**config.mk**
```make
export PLATFORM = ihp-sg13g2
export DESIGN_NAME = cordic_nxy_out
export DESIGN_NICKNAME = d
export VERILOG_FILES = /design/src/rtl/cordic_nxy_out.sv
export SDC_FILE = /design/constraint.sdc
export NUM_CORES = 1
export LEC_CHECK = 0
export BUFFER_PORTS_ARGS = -buffer_cell sg13g2_buf_2
export CELL_PAD_IN_SITES_DETAIL_PLACEMENT = 1
export CELL_PAD_IN_SITES_GLOBAL_PLACEMENT = 1
export CORE_ASPECT_RATIO = 2
export CORE_UTILIZATION = 45
export CTS_CLUSTER_DIAMETER = 50
export CTS_CLUSTER_SIZE = 4
export DETAILED_ROUTE_END_ITERATION = 10
export PLACE_DENSITY = 0.7
export SYNTH_ARGS = -nofsm -noshare
export SYNTH_HDL_FRONTEND = slang
export SYNTH_SLANG_ARGS = --single-unit
export TNS_END_PERCENT = 20
```
**constraint.sdc**
```tcl
create_clock -name ck -period 2.25 [get_ports ck]
set_clock_uncertainty 0.1 [all_clocks]
set_input_delay 0.225 -clock ck [delete_from_list [all_inputs] [get_ports ck]]
set_output_delay 0.225 -clock ck [all_outputs]
set_load 0.03 [all_outputs]
```
**src/rtl/cordic_nxy_out.sv**
```systemverilog
// Output FIFO and 3-byte frame serializer for CORDIC (nx, ny) result pairs.
// Pairs are drained from the core, buffered, and emitted MSB-first on an 8-bit stream.
module cordic_nxy_out #(
  parameter int unsigned DEPTH = 4
) (
  input  logic       ck,
  input  logic       raz,
  input  logic       rok_nxy_p,
  output logic       rd_nxy_p,
  input  logic [9:0] nx_p,
  input  logic [9:0] ny_p,
  output logic [7:0] out_data_p,
  output logic       out_rok_p,
  input  logic       out_rd_p,
  output logic       busy_p
);

  localparam int unsigned PtrW = (DEPTH > 1) ? $clog2(DEPTH) : 1;
  localparam int unsigned CntW = $clog2(DEPTH + 1);

  typedef enum logic [1:0] {StIdle, StB0, StB1, StB2} state_e;

  logic [19:0]     mem_q [DEPTH];
  logic [PtrW-1:0] wptr_q, wptr_d;
  logic [PtrW-1:0] rptr_q, rptr_d;
  logic [CntW-1:0] count_q, count_d;
  state_e          state_q, state_d;
  logic [19:0]     frame_q, frame_d;
  logic [7:0]      data_q, data_d;

  logic        push;
  logic        pop;
  logic        not_empty;
  logic [19:0] head;

  assign not_empty = (count_q != '0);
  assign head      = mem_q[rptr_q];

  // Ready depends only on registered count, so there is no loop through the core.
  assign rd_nxy_p = (count_q != CntW'(DEPTH));
  assign push     = rok_nxy_p & rd_nxy_p;

  always_comb begin
    pop = 1'b0;
    unique case (state_q)
      StIdle:  pop = not_empty;
      StB2:    pop = out_rd_p & not_empty;
      default: pop = 1'b0;
    endcase
  end

  // Frame layout is {nx, ny}; the three bytes are consecutive 8-bit slices, last one zero-padded.
  always_comb begin
    state_d = state_q;
    frame_d = frame_q;
    data_d  = data_q;
    unique case (state_q)
      StIdle: begin
        if (pop) begin
          state_d = StB0;
          frame_d = head;
          data_d  = head[19:12];
        end
      end
      StB0: begin
        if (out_rd_p) begin
          state_d = StB1;
          data_d  = frame_q[11:4];
        end
      end
      StB1: begin
        if (out_rd_p) begin
          state_d = StB2;
          data_d  = {frame_q[3:0], 4'b0000};
        end
      end
      StB2: begin
        if (out_rd_p) begin
          if (pop) begin
            state_d = StB0;
            frame_d = head;
            data_d  = head[19:12];
          end else begin
            state_d = StIdle;
            data_d  = 8'h00;
          end
        end
      end
      default: begin
        state_d = StIdle;
        data_d  = 8'h00;
      end
    endcase
  end

  always_comb begin
    wptr_d  = push ? wptr_q + PtrW'(1) : wptr_q;
    rptr_d  = pop ? rptr_q + PtrW'(1) : rptr_q;
    count_d = count_q;
    unique case ({push, pop})
      2'b10:   count_d = count_q + CntW'(1);
      2'b01:   count_d = count_q - CntW'(1);
      default: count_d = count_q;
    endcase
  end

  always_ff @(posedge ck or negedge raz) begin
    if (!raz) begin
      wptr_q  <= '0;
      rptr_q  <= '0;
      count_q <= '0;
      state_q <= StIdle;
      frame_q <= '0;
      data_q  <= 8'h00;
    end else begin
      wptr_q  <= wptr_d;
      rptr_q  <= rptr_d;
      count_q <= count_d;
      state_q <= state_d;
      frame_q <= frame_d;
      data_q  <= data_d;
    end
  end

  // Storage needs no reset; occupancy is tracked by count.
  always_ff @(posedge ck) begin
    if (push) begin
      mem_q[wptr_q] <= {nx_p, ny_p};
    end
  end

  assign out_data_p = data_q;
  assign out_rok_p  = (state_q != StIdle);
  assign busy_p     = (state_q != StIdle) | not_empty;

endmodule

```
# Yosys cells after proc, flatten, opt, wreduce, memory -nomap -nowiden
# Memory sizes are Yosys's and may differ from the RTL's.
# Cells that the tools add are included.
[word_totals] register_bits=37 mem_bits_rw=80 inputBits=24 out_inout_bits=11 memories=1
[mem_list] memory="mem_q" depth=4 width=20 read_ports=1 rd_clocked_by_memory_dff=0 wr=1 line="23" source="logic [19:0] mem_q [DEPTH];"
[classes] add_sub_neg=4 n_eq_ne=10 mux=19 n_bitwise=3 n_reduce_logical=7
[ops] cell="$mux 20" count=2
[ops] cell="$mux 8" count=5
[ops] cell="$pmux 20 s2" count=1
[ops] cell="$pmux 8 s4" count=1
[ops] cell="$mux 2" count=4
[ops] cell="$ne 2x2->1 const B" count=4
[ops] cell="$pmux 2 s4" count=1
[ops] cell="$eq 2x2->1 const B" count=3
[ops] cell="$pmux 3 s2" count=1
[ops] cell="$reduce_bool 2->1" count=3
[ops] cell="$add 2x1->2 const B" count=2
[ops] cell="$eq 2x1->1 const B" count=2
[ops] cell="$reduce_and 4->1" count=1
[ops] cell="$add 3x1->3 const B" count=1
[ops] cell="$mux 1" count=3
[ops] cell="$ne 3x3->1 const B" count=1
[ops] cell="$reduce_bool 3->1" count=1
[ops] cell="$sub 3x1->3 const B" count=1
[ops] cell="$and 1x1->1" count=2
[ops] cell="$logic_not 2->1" count=1
[ops] cell="$pmux 1 s2" count=1
[ops] cell="$reduce_and 2->1" count=1
[ops] cell="$or 1x1->1" count=1

# Longest topological paths before layout
# Gate-level depths: netlist (run 1).
[depth] word_depth=6 ltp_mapped=7 ltp_nobuf=5

# Least setup slack after synthesis (run 1)
# OpenSTA, ideal clock, no wires.
[synth_timing] path_type="flip-flop to flip-flop" start="register count_q[0]" end="memory mem_q[3][0]" arrival_time_ns=0.922 required_time_ns=2.032 setup_slack_ns=1.111 path_stages_with_launch=6 n_path_buf=1 synth_period_minus_slack_ns=1.139 path_cell_list="dfrbpq_1 -> nand2b_1 -> or2_1 -> nand4_1 -> buf_4 -> mux2_1"
[synth_between] elab_chain_len=4
[synth_rtl] item="start: declaration" line="26" source="logic [CntW-1:0] count_q, count_d;"
[synth_rtl] item="start signal: assignment" line="118" source="count_q <= count_d;"
[synth_rtl] item="$ne 3x3->1" line="40" source="assign rd_nxy_p = (count_q != CntW'(DEPTH));"
[synth_rtl] item="via rd_nxy_p" line="9" source="output logic rd_nxy_p,"
[synth_rtl] item="$and 1x1->1" line="41" source="assign push = rok_nxy_p & rd_nxy_p;"
[synth_rtl] item="$mux 1" line="127" source="if (push) begin"
[synth_rtl] item="$mux 1 (not written as such)" line="128" source="mem_q[wptr_q] <= {nx_p, ny_p};"
[synth_rtl] item="end: declaration" line="23"
# The timed path passes the listed nets, and every way through them passes these cells.

# Worst setup path after layout (run 1)
[layout_timing] start="register count_q[0]" end="memory mem_q[1][15]"
[layout_between] elab_chain_len=4
[layout_rtl] item="$ne 3x3->1" line="40"
[layout_rtl] item="$and 1x1->1" line="41"
[layout_rtl] item="$mux 1" line="127"
[layout_rtl] item="$mux 1 (not written as such)" line="128"
# Every way passes these cells.

==> results.rst, run 1 <==
.. list-table::
   :header-rows: 1

   * - Metric
     - Value
   * - Number of sinks driven by the clock tree
     - around 110
   * - Die area
     - about 0.031 mm^2
   * - Switching share of power
     - roughly 22%
   * - Global Route Usage Sum
     - under 10%
   * - Number of global-route vias before repair
     - about 3200
   * - Switching power total
     - 1.75 mW
   * - RePlAce Congestion
     - approximately 0.46
   * - Total length of routed Metal3 wires
     - 5470 um
   * - Launching element type of the critical path
     - register
   * - Endpoint of the most critical setup path
     - mem_q[1][15]
   * - Via count
     - between 2000 and 3000
   * - Signed area change from the synthesized netlist to the final layout
     - 16.6%
   * - Post-cts sizing count
     - 0
   * - Largest net degree at the start of global routing
     - 17
   * - Remaining number of nets flagged by the antenna check after routing
     - 0
   * - First-pass GRT wire length
     - 22200 um
   * - Leakage power summed over all cells
     - around 610 nW
   * - Number of port buffers
     - 34
   * - Inserted Clock Buffers
     - 17
   * - Status
     - complete, but fails checks
   * - Post-placement cell area
     - around 0.0096 mm^2
   * - Setup repair after global routing missed its margin
     - no
   * - Clock root buffer master
     - buf_8
   * - Crit. path cell count
     - 5
   * - Number of H-tree branching levels
     - 4
   * - Antenna violations before repair
     - 0
   * - Die height
     - roughly 230 um
   * - Crit path cell chain
     - nand2b_1, o21ai_1, nor3_2, buf_1, mux2_1
   * - Number of top-level pins
     - 35
   * - Clock transition at the register clock pins on the worst setup and hold paths after CTS
     - approximately 0.030 ns
   * - Type of the worst setup path
     - reg2reg
   * - Slowest stage cell, crit path
     - nor3_2
   * - Transition at the pin with the smallest max-transition slack
     - approximately 0.47 ns
   * - Floorplan core area
     - approximately 0.02 mm^2
   * - F_max
     - about 600 MHz
   * - Maximum resistive drop on vdd
     - between 3 and 4 mV
   * - Largest delay share family, worst path
     - simple AND/OR/NAND/NOR gates
   * - Final layout net count
     - 475
   * - Synthesized area
     - between 0.008 and 0.009 mm^2
   * - Overall overflow remaining after global route
     - 0
   * - Die boundary width
     - roughly 130 um
   * - Critical register-to-register path startpoint
     - count_q[0]
   * - Start point of the worst hold path
     - nx_p[8]
   * - Setup total negative slack
     - 0 ns
   * - Post-synthesis cell type count
     - 31
   * - Failing checks
     - fanout limit
   * - CTS tree
     - built
   * - Clock share of power
     - around a fifth
   * - Share of the clock period used by the worst path
     - 74.4%
   * - Hold-fix buffers, CTS
     - 0
   * - Residual DRC count
     - 0
   * - Pins over their fanout limit
     - 1
   * - Yosys Warn Count
     - 1
   * - Max Buffers Root-to-Sink
     - 2
   * - Max Cap Viol
     - 0
   * - Critical register-to-register path endpoint
     - mem_q[1][15]
   * - Launch point of the worst path
     - count_q[0]
   * - Internal power contribution
     - roughly 6.3 mW
   * - Max stage delay on crit path
     - between 0.3 and 0.4 ns
   * - Portion of total power attributed to sequential cells
     - 54.5%
   * - Setup slack on the worst flop-to-flop path
     - between 0.5 and 0.6 ns
   * - Std-Cell Rows
     - 52
   * - Req. time, crit path
     - 2.33 ns
   * - Post-CTS Repair Setup Buffers
     - 0
   * - # Taps
     - 0
   * - Worst min-delay path class
     - in2reg
   * - Worst rel slew slack
     - 81.2%
   * - Filler instances
     - between 1000 and 1500
   * - Power density normalized to cell area
     - 778 mW/mm^2
   * - Number of instances in the synthesized netlist
     - 320
   * - Later-pin clock latency in the skew report
     - 0.30 ns
   * - Critical Path Fanout Max
     - 8
   * - Number of synthesized register bits
     - about 110
   * - Routed Metal2 length
     - roughly 8300 um
   * - Logic pwr share
     - between 20% and 30%
   * - Endpoint type of the worst setup path
     - register
   * - Avg Inst Size Synth
     - between 20 and 30 um^2
   * - Vias/cell
     - ~6
   * - Final standard cell area without fillers
     - 0.0104 mm^2
   * - Detailed router's first-iteration violation count
     - about 150
   * - Layout cell share with drive strength beyond 1
     - approximately 13%
   * - Post-DP HPWL
     - between 10000 and 15000 um
   * - Worst Reg-to-Reg Cells
     - 5
   * - Data arrival, critical path
     - between 1.5 and 2 ns
   * - Clock period minus final worst setup slack
     - ~1.7 ns
   * - Routed length on Metal4
     - 228 um
   * - Average wire per standard cell
     - slightly above 30 um
   * - Final Hold Fails
     - 0
   * - Post-Route WL
     - roughly 14000 um
   * - Crit path buf inv count
     - 1
   * - Pins over their slew limit
     - 0
   * - Sequential share of the synthesized area
     - 60.0%
   * - Initial core utilization
     - between 40% and 50%
   * - Antenna cell count
     - 0
   * - Drt first pass iters
     - 4
   * - Number of endpoints failing setup at the final stage
     - 0
final cells by class:
cell class / instances / area, um^2 / share of cell area, %
Sequential cell: 109 / 5340 / 51.5
Inverter: 4 / 23.6 / 0.227
Multi-Input combinational cell: 182 / 3190 / 30.7
Clock inverter: 3 / 16.3 / 0.157
Clock buffer: 17 / 749 / 7.22
Tie cell: 80 / 581 / 5.59
Timing Repair Buffer: 57 / 483 / 4.65
layer usage:
| layer | share of wire [%] | track usage [%] |
|---|---|---|
| Metal3 | 39 | 9.28 |
| Metal2 | 59 | 18.1 |
| Metal5 | 0 | 0 |
| Metal4 | 1.6 | 0 |
layout by cell type (no fill, tap or decap), drive strengths merged:
cell      n
xor2      1
a221oi    5
nand3     1
xnor2     5
nor2b     2
mux2     95
nand2b    3
dfrbpq  109
and2      5
nor3      4
nor2      9
or3       1
a22oi     4
buf      74
o21ai     3
tiehi    80
a21oi    13
nand4     3
inv       7
and4      1
mux4     20
nand2     4
or2       2
a21o      1
synth_stat cells, drive strengths merged:
library cell    n  area [um^2]
a21o            1         12.7
a21oi          13          123
a221oi          5         72.6
a22oi           4         43.4
and2            5         45.4
and4            1         14.5
buf            24          343
dfrbpq        109         5340
inv             4         23.6
mux2           95         1720
mux4           20          762
nand2           4         29.0
nand2b          3         27.2
nand3           1         9.07
nand4           3         32.7
nor2            9         68.9
nor2b           2         18.1
nor3            4         58.1
o21ai           3         27.2
or2             2         18.1
or3             1         12.7
tiehi           1         7.26
xnor2           5         72.6
xor2            1         14.5
cells by family after synthesis:
family	Yosys count	synth area share (%)
simple gates	35	3.75
mux	115	27.9
other cells	1	0.0816
xor+xnor	6	0.979
compound gates	26	3.14
flops	109	60.0
buf+inv	28	4.12
through the flow:
| step | utilization (%) | power (mW) | cells | hold slack [ns] | setup WS [ns] |
|---|---|---|---|---|---|
| global route | 53.4 | 8.46 | 452 | 0.0172 | 0.454 |
| detailed placement | 49.5 | 6.52 | 432 | 0.193 | 0.586 |
| finish | 53.4 | 8.07 | 452 | 0.0430 | 0.577 |
| global placement | 49.5 | 6.45 | 432 | 0.194 | 0.653 |
| floorplan | - | 6.09 | 399 | 0.190 | 1.11 |
| CTS | 53.4 | 8.16 | 452 | 0.0171 | 0.566 |
power groups by stage:
stage	clock network [mW]	logic (mW)	registers (mW)
6_report	1.61	2.07	4.40
5_1_grt	1.71	2.26	4.49
4_1_cts	1.64	2.10	4.42
3_5_place_dp	0	2.08	4.44
3_3_place_gp	0	2.04	4.41
2_1_floorplan	0	1.79	4.29
worst min path at each step:
| stage | end | slack, ns | cells after the start |
|---|---|---|---|
| after floorplan | wptr_q[0] | 0.19 | 1 |
| after global placement | out_data_p[4] | 0.19 | 2 |
| after detailed placement | out_data_p[4] | 0.19 | 2 |
| after CTS | mem_q[3][18] | 0.02 | 2 |
| after global routing | mem_q[0][4] | 0.02 | 2 |
| final | mem_q[3][18] | 0.04 | 2 |
registers in the layout (all words and copies together) (netlist names):
name,flops
mem_q,80
state_q,2
rptr_q,2
out_data_p,8
wptr_q,2
frame_q,12
count_q,3
(Power assumes the default switching activity.)
==> run 2: changes to the inputs <==
--- a/config.mk
+++ b/config.mk
@@ -13,7 +13,7 @@
 export CTS_CLUSTER_DIAMETER = 50
 export CTS_CLUSTER_SIZE = 4
 export DETAILED_ROUTE_END_ITERATION = 10
-export PLACE_DENSITY = 0.7
+export PLACE_DENSITY = 0.73
 export SYNTH_ARGS = -nofsm -noshare
 export SYNTH_HDL_FRONTEND = slang
 export SYNTH_SLANG_ARGS = --single-unit
==> constraint.sdc (replaced) <==
create_clock -name ck -period 1.5 [get_ports ck]
set_clock_uncertainty 0.1 [all_clocks]
set_input_delay 0.15 -clock ck [delete_from_list [all_inputs] [get_ports ck]]
set_output_delay 0.15 -clock ck [all_outputs]
set_load 0.03 [all_outputs]
==> run 2 against run 1 <==
The run still ends with fanout limit unresolved. Critical path depth rose by 1. Final area rose by 5.7%. Sequential share of layout area fell by 2.8 points. Via count rose by 6.5%. Sequential cell count did not move.
==> results.rst, run 2 (synthesis results as in run 1) <==
.. list-table::
   :header-rows: 1

   * - Metric
     - Value
   * - Status
     - complete, but fails checks (unchanged)
   * - First-pass GRT wire length
     - 23000 um (was 22200 um)
   * - Slowest stage cell, crit path
     - o21ai_1 (was nor3_2)
   * - Share of the clock period used by the worst path
     - 92.0% (was 74.4%)
   * - Largest net degree at the start of global routing
     - 17 (unchanged)
   * - Final layout net count
     - 511 (was 475)
   * - Req. time, crit path
     - 1.58 ns (was 2.33 ns)
   * - Number of port buffers
     - 34 (unchanged)
   * - Post-DP HPWL
     - 11100 um (was 10500 um)
   * - Filler instances
     - 1091 (was 1121)
   * - Non-filler cells in the finished layout
     - 488 (was 452)
   * - Crit path buf inv count
     - 2 (was 1)
   * - Leakage power summed over all cells
     - 578 nW (was 606 nW)
   * - Worst slack at placement
     - 0.0527 ns (was 0.586 ns)
   * - Clock share of power
     - 19.5% (was 20.0%)
   * - Average wire per standard cell
     - 30.2 um (was 31.1 um)
   * - Std-Cell Rows
     - 52 (unchanged)
   * - Via count
     - 2895 (was 2718)
   * - Commonest cells after routing, fill and taps aside
     - dfrbpq_1 (109), mux2_1 (95), tiehi (80), buf_2 (40), dlygate4sd3_1 (22) (was dfrbpq_1 (109), mux2_1 (95), tiehi (80), buf_2 (38), mux4_1 (20))
   * - Number of flip-flops under the largest register name
     - 80 (unchanged)
   * - Final worst-path setup slack
     - 0.120 ns (was 0.577 ns)
   * - Max Buffers Root-to-Sink
     - 2 (unchanged)
   * - Worst hold slack
     - 0.0363 ns (was 0.0430 ns)
   * - Data arrival, critical path
     - 1.46 ns (was 1.75 ns)
   * - Antenna cell count
     - 0 (unchanged)
   * - Maximum resistive drop on vdd
     - 6.95 mV (was 3.65 mV)
   * - Overall overflow remaining after global route
     - 0 (unchanged)
   * - Crit path cell chain
     - nand2b_2, o21ai_1, nor3_2, buf_2, buf_4, mux2_1 (was nand2b_1, o21ai_1, nor3_2, buf_1, mux2_1)
   * - Portion of total power attributed to sequential cells
     - 52.9% (was 54.5%)
   * - Die boundary width
     - 134 um (unchanged)
   * - Max Cap Viol
     - 0 (unchanged)
   * - CTS tree
     - built (unchanged)
   * - Setup total negative slack
     - 0 ns (unchanged)
   * - F_max
     - 725 MHz (was 598 MHz)
   * - Die area
     - 0.0314 mm^2 (unchanged)
   * - Global Route Usage Sum
     - 6.86% (was 6.62%)
   * - Launching element type of the critical path
     - register (unchanged)
   * - Drt first pass iters
     - 4 (unchanged)
   * - Remaining number of nets flagged by the antenna check after routing
     - 0 (unchanged)
   * - Internal power contribution
     - 9.67 mW (was 6.33 mW)
   * - Setup repair after global routing missed its margin
     - no (unchanged)
   * - Number of sinks driven by the clock tree
     - 109 (unchanged)
   * - Signed area change from the synthesized netlist to the final layout
     - 23.2% (was 16.6%)
   * - Failing checks
     - fanout limit (unchanged)
   * - RePlAce Congestion
     - 0.458 (was 0.460)
   * - Clock period minus final worst setup slack
     - 1.38 ns (was 1.67 ns)
   * - Number of endpoints failing setup at the final stage
     - 0 (unchanged)
   * - Later-pin clock latency in the skew report
     - 0.30 ns (about the same)
   * - Number of top-level pins
     - 35 (unchanged)
   * - Max stage delay on crit path
     - 0.30 ns (was 0.37 ns)
   * - Switching share of power
     - 21.9% (was 21.6%)
   * - Critical Path Fanout Max
     - 8 (unchanged)
   * - Finished Core Util
     - 56.4% (was 53.4%)
   * - Logic pwr share
     - 27.7% (was 25.6%)
   * - Power density normalized to cell area
     - 1130 mW/mm^2 (was 778 mW/mm^2)
   * - Worst min-delay path class
     - in2reg (unchanged)
   * - Final Hold Fails
     - 0 (unchanged)
   * - Endpoint type of the worst setup path
     - register (unchanged)
   * - Antenna violations before repair
     - 0 (unchanged)
   * - Post-Place Cells
     - 444 (was 432)
   * - Number of global-route vias before repair
     - 3252 (was 3167)
   * - Initial core utilization
     - 45.8% (unchanged)
   * - Residual DRC count
     - 0 (unchanged)
   * - Transition at the pin with the smallest max-transition slack
     - 0.344 ns (was 0.470 ns)
   * - Floorplan core area
     - 0.0194 mm^2 (unchanged)
   * - Commonest non-fill, non-tap cell in the layout
     - dfrbpq_1 (unchanged)
   * - Layout cell share with drive strength beyond 1
     - 15.2% (was 13.5%)
   * - Vias/cell
     - 5.93 (was 6.01)
   * - Pins over their fanout limit
     - 1 (unchanged)
   * - Type of the worst setup path
     - reg2reg (unchanged)
   * - Worst rel slew slack
     - 86.3% (was 81.2%)
   * - Pins over their slew limit
     - 0 (unchanged)
   * - # Taps
     - 0 (unchanged)
   * - Number of H-tree branching levels
     - 4 (unchanged)
   * - Clock transition at the register clock pins on the worst setup and hold paths after CTS
     - 0.03 ns (about the same)
   * - Detailed router's first-iteration violation count
     - 123 (was 145)
   * - Largest delay share family, worst path
     - compound AO/OA/AOI/OAI gates (was simple AND/OR/NAND/NOR gates)
   * - Post-Route WL
     - 14700 um (was 14000 um)
   * - Register with the most flip-flops
     - mem_q (unchanged)
   * - Die height
     - 234 um (unchanged)
   * - Switching power total
     - 2.72 mW (was 1.75 mW)
   * - Inserted Clock Buffers
     - 17 (unchanged)
   * - Clock root buffer master
     - buf_8 (unchanged)
-- run 2: cell type report --
type                       instances  area, um^2  area share (%)
multi-input combinational        182        3190            29.1
inverter                           4        23.6           0.215
clock buffer                      17         749            6.83
tie                               80         581            5.29
timing repair buffer              93        1070            9.71
clock inverter                     3        16.3           0.149
sequential                       109        5340            48.7
-- run 2: tightest hold or removal path: cells and delay by family --
family | cells | cell delay [ns]
AOI/OAI and AO/OA | 1 | 0.10
buffers and inverters | 1 | 0.08
and+or+nand+nor | 1 | 0.06
-- run 2: path summary, 6_finish.rpt --
| path | start | end | slack (ns) | cells after the start |
|---|---|---|---|---|
| max reg2reg | count_q[0] | mem_q[1][6] | 0.12 | 6 |
| max | count_q[0] | mem_q[1][6] | 0.12 | 6 |
| max in group asynchronous | raz | out_data_p[2] | 0.62 | 3 |
| min | rok_nxy_p | count_q[2] | 0.04 | 3 |
| min in group asynchronous | raz | frame_q[8] | 0.38 | 2 |
| min reg2reg | out_data_p[6] | out_data_p[6] | 0.20 | 2 |
-- run 2: stage by stage --
| step | instance area (um^2) | power [mW] |
|---|---|---|
| floorplan | 9470 | 9.13 |
| CTS | 10900 | 12.5 |
| global route | 11000 | 12.9 |
| finish | 11000 | 12.4 |
| detailed placement | 9810 | 9.98 |
| global placement | 9810 | 9.85 |
-- run 2: timing repair --
item	CTS	global route
gates resized for setup	0	1
setup buffers	0	2
hold endpoints to repair	82	1
endpoints found under the setup margin	0	19
hold buffers	21	1
-- run 2: power by group through the flow --
stage | clock [mW] | sequential, mW | combinational [mW]
after global routing | 2.55 | 6.67 | 3.69
after detailed placement | 0 | 6.61 | 3.38
after CTS | 2.45 | 6.57 | 3.44
final | 2.41 | 6.54 | 3.43
after floorplan | 0 | 6.44 | 2.69
after global placement | 0 | 6.55 | 3.30
-- run 2: layer usage --
| layer | global-route usage, % | routed length, um |
|---|---|---|
| Metal4 | 0.102 | 105 |
| Metal3 | 9.10 | 5360 |
| Metal5 | 0 | 0 |
| Metal2 | 19.3 | 9250 |
==> run 3: changes to the inputs <==
--- a/config.mk
+++ b/config.mk
@@ -5,6 +5,7 @@
 export SDC_FILE = /design/constraint.sdc
 export NUM_CORES = 1
 export LEC_CHECK = 0
+export ABC_AREA = 1
 export BUFFER_PORTS_ARGS = -buffer_cell sg13g2_buf_2
 export CELL_PAD_IN_SITES_DETAIL_PLACEMENT = 1
 export CELL_PAD_IN_SITES_GLOBAL_PLACEMENT = 1
@@ -13,7 +14,7 @@
 export CTS_CLUSTER_DIAMETER = 50
 export CTS_CLUSTER_SIZE = 4
 export DETAILED_ROUTE_END_ITERATION = 10
-export PLACE_DENSITY = 0.73
+export PLACE_DENSITY = 0.74
 export SYNTH_ARGS = -nofsm -noshare
 export SYNTH_HDL_FRONTEND = slang
 export SYNTH_SLANG_ARGS = --single-unit
==> constraint.sdc (replaced) <==
create_clock -name ck -period 1.68 [get_ports ck]
set_clock_uncertainty 0.1 [all_clocks]
set_input_delay 0.168 -clock ck [delete_from_list [all_inputs] [get_ports ck]]
set_output_delay 0.168 -clock ck [all_outputs]
set_load 0.03 [all_outputs]
==> run 3 against run 2 <==
Non-clock buffer count increased by 5. Core utilization shrank 3.6 points. First-iteration DRC count grew 93%. Critical path depth increased by 2. Global-route usage grew 0.94 points. Synthesized cell count grew 77%. Largest power group unchanged. Combinational power decreased by 9.9%. The run still ends with fanout limit unresolved. Total power fell by 12%. Cell count up 48%. Largest cell class unchanged.
==> results.rst, run 3 <==
.. list-table::
   :header-rows: 1

   * - Metric
     - Value
   * - Setup repair after global routing missed its margin
     - no (unchanged)
   * - Power density normalized to cell area
     - 985 mW/mm^2 (was 1130 mW/mm^2)
   * - Finished Core Util
     - 52.8% (was 56.4%)
   * - # Taps
     - 0 (unchanged)
   * - Number of port buffers
     - 34 (unchanged)
   * - Most common cell in the synthesized netlist
     - o21ai_1 (was dfrbpq_1)
   * - Antenna violations before repair
     - 0 (unchanged)
   * - Maximum resistive drop on vdd
     - 10.7 mV (was 6.95 mV)
   * - Max Buffers Root-to-Sink
     - 2 (unchanged)
   * - Critical register-to-register path startpoint
     - count_q[0] (unchanged)
   * - Launching element type of the critical path
     - register (unchanged)
   * - Final layout net count
     - 747 (was 511)
   * - Type of the worst setup path
     - reg2reg (unchanged)
   * - Share of Yosys cell area claimed by the top area cell type
     - 55.4% (was 60.0%)
   * - Top cells by count, synth
     - o21ai_1 (153), dfrbpq_1 (109), nand2_1 (88), inv_1 (49) (was dfrbpq_1 (109), mux2_1 (95), mux4_1 (20), a21oi_1 (12), buf_4 (10))
   * - Vias/cell
     - 5.70 (was 5.93)
   * - Register with the most flip-flops
     - mem_q (unchanged)
   * - Commonest cells after routing, fill and taps aside
     - o21ai_1 (153), dfrbpq_1 (109), nand2_1 (88), tiehi (80), inv_1 (52) (was dfrbpq_1 (109), mux2_1 (95), tiehi (80), buf_2 (40), dlygate4sd3_1 (22))
   * - Residual DRC count
     - 0 (unchanged)
   * - Number of H-tree branching levels
     - 4 (unchanged)
   * - Data arrival, critical path
     - 1.56 ns (was 1.46 ns)
   * - Yosys Warn Count
     - 1 (unchanged)
   * - Synth Flop Type
     - dfrbpq_1 (unchanged)
   * - Largest net degree at the start of global routing
     - 17 (unchanged)
   * - Initial core utilization
     - 45.7% (was 45.8%)
   * - Transition at the pin with the smallest max-transition slack
     - 0.379 ns (was 0.344 ns)
   * - Launch point of the worst path
     - count_q[0] (unchanged)
   * - Post-Route WL
     - 18200 um (was 14700 um)
   * - Synthesized area
     - 0.00963 mm^2 (was 0.00890 mm^2)
   * - Later-pin clock latency in the skew report
     - 0.31 ns (was 0.30 ns)
   * - Post-DP HPWL
     - 14000 um (was 11100 um)
   * - Leading cell types by total area after synthesis
     - dfrbpq_1 (55%), o21ai_1 (14%), nand2_1 (6.6%) (was dfrbpq_1 (60%), mux2_1 (19%), mux4_1 (8.6%))
   * - Number of top-level pins
     - 35 (unchanged)
   * - Std-Cell Rows
     - 54 (was 52)
   * - Pins over their slew limit
     - 0 (unchanged)
   * - RePlAce Congestion
     - 0.462 (was 0.458)
   * - Hold-fix buffers, CTS
     - 8 (was 21)
   * - Layout cell share with drive strength beyond 1
     - 12.4% (was 15.2%)
   * - Sequential share of the synthesized area
     - 55.4% (was 60.0%)
   * - Leakage power summed over all cells
     - 613 nW (was 578 nW)
   * - Status
     - complete, but fails checks (unchanged)
   * - Start point of the worst hold path
     - nx_p[0] (was rok_nxy_p)
   * - Remaining number of nets flagged by the antenna check after routing
     - 0 (unchanged)
   * - Global Route Usage Sum
     - 7.80% (was 6.86%)
   * - Post-cts sizing count
     - 0 (unchanged)
   * - First-pass GRT wire length
     - 28800 um (was 23000 um)
   * - Number of instances in the synthesized netlist
     - 565 (was 320)
   * - Drt first pass iters
     - 4 (unchanged)
   * - Via count
     - 4125 (was 2895)
   * - Number of flip-flops under the largest register name
     - 80 (unchanged)
   * - Setup total negative slack
     - 0 ns (unchanged)
   * - Number of sinks driven by the clock tree
     - 109 (unchanged)
   * - Number of endpoints failing setup at the final stage
     - 0 (unchanged)
   * - Critical Path Fanout Max
     - 8 (unchanged)
   * - Clock period minus final worst setup slack
     - 1.50 ns (was 1.38 ns)
   * - CTS tree
     - built (unchanged)
   * - Antenna cell count
     - 0 (unchanged)
   * - Worst rel slew slack
     - 84.9% (was 86.3%)
   * - Floorplan core area
     - 0.0211 mm^2 (was 0.0194 mm^2)
   * - Overall overflow remaining after global route
     - 0 (unchanged)
   * - Synth area leader
     - dfrbpq_1 (unchanged)
   * - Post-synthesis cell type count
     - 25 (was 31)
   * - Number of synthesized register bits
     - 109 (unchanged)
   * - Pins over their fanout limit
     - 1 (unchanged)
   * - F_max
     - 666 MHz (was 725 MHz)
   * - Die height
     - 242 um (was 234 um)
   * - Die area
     - 0.0335 mm^2 (was 0.0314 mm^2)
   * - Average wire per standard cell
     - 25.1 um (was 30.2 um)
   * - Final Hold Fails
     - 0 (unchanged)
   * - Signed area change from the synthesized netlist to the final layout
     - 15.5% (was 23.2%)
   * - Post-CTS Repair Setup Buffers
     - 0 (unchanged)
   * - Inserted Clock Buffers
     - 17 (unchanged)
   * - Worst min-delay path class
     - in2reg (unchanged)
   * - Die boundary width
     - 138 um (was 134 um)
   * - Number of global-route vias before repair
     - 4382 (was 3252)
   * - Avg Inst Size Synth
     - 17.1 um^2 (was 27.8 um^2)
   * - Req. time, crit path
     - 1.74 ns (was 1.58 ns)
   * - Commonest non-fill, non-tap cell in the layout
     - o21ai_1 (was dfrbpq_1)
   * - Endpoint type of the worst setup path
     - register (unchanged)
   * - Share of the clock period used by the worst path
     - 89.4% (was 92.0%)
   * - Failing checks
     - fanout limit (unchanged)
   * - Clock transition at the register clock pins on the worst setup and hold paths after CTS
     - 0.03 ns (about the same)
   * - Max Cap Viol
     - 0 (unchanged)
   * - Filler instances
     - 1445 (was 1091)
   * - Detailed router's first-iteration violation count
     - 238 (was 123)
   * - Clock root buffer master
     - buf_8 (unchanged)
run 3: changes by cell type after synthesis, sizes merged, moves of 4 or more:
cell    previous run  this run
nand2              4       108
nand3              1        12
mux2              95         8
a221oi             5         0
mux4              20         0
buf               24        38
and2               5         1
inv                4        56
nor2               9        36
a22oi              4         0
o21ai              3       153
a21oi             13        35
run 3: critical path: stages (launching register included):
cell      delay, ns
dfrbpq_1       0.23
nor2_2         0.09
nand2_2        0.05
nand2_2        0.12
inv_4          0.07
nand3_1        0.28
buf_4          0.19
buf_2          0.13
o21ai_1        0.11
run 3: worst paths after layout:
check	end	slack, ns	depth (start not counted)
hold reg to reg	mem_q[0][5]	0.19	2
min in group asynchronous	frame_q[5]	0.35	2
hold / removal	mem_q[2][10]	0.02	3
setup / recovery	mem_q[0][9]	0.18	8
setup reg to reg	mem_q[0][9]	0.18	8
max in group asynchronous	rptr_q[0]	0.83	3
run 3: logic make-up after synthesis:
kind of cell    Yosys count  synth area share, %
xor+xnor                  5                0.753
compound gates          189                 17.9
flops                   109                 55.4
buf+inv                  94                 11.2
mux                       8                 1.51
simple gates            159                 13.2
other cells               1               0.0753
run 3: per-layer routing:
layer	share of wire, %	GRT usage (%)	routed length, um
Metal2	62	23.1	11200
Metal3	35	9.49	6330
Metal4	3.6	0.502	657
Metal5	0	0	0
run 3: through the flow:
step / std cells / hold slack (ns) / worst slack [ns] / area (um^2) / power (mW)
floorplan: 644 / 0.142 / 0.559 / 10200 / 8.10
detailed placement: 695 / 0.182 / 0.208 / 10200 / 8.78
global placement: 695 / 0.179 / 0.295 / 10200 / 8.62
CTS: 723 / 0.00403 / 0.158 / 11100 / 11.0
finish: 724 / 0.0168 / 0.179 / 11100 / 11.0
global route: 724 / 0.00626 / 0.00397 / 11100 / 11.6
run 3: area by class of cell:
type	instances	area, um^2	share of cell area [%]
clock buffer	17	749	6.74
inverter	56	321	2.89
timing repair buffer	98	909	8.17
clock inverter	3	16.3	0.147
tie	80	581	5.22
multi-input combinational	361	3210	28.8
sequential	109	5340	48.0
run 3: where the power goes:
group / internal, mW / switching (mW)
clock network: 1.43 / 0.731
logic: 1.11 / 1.98
registers: 5.23 / 0.473
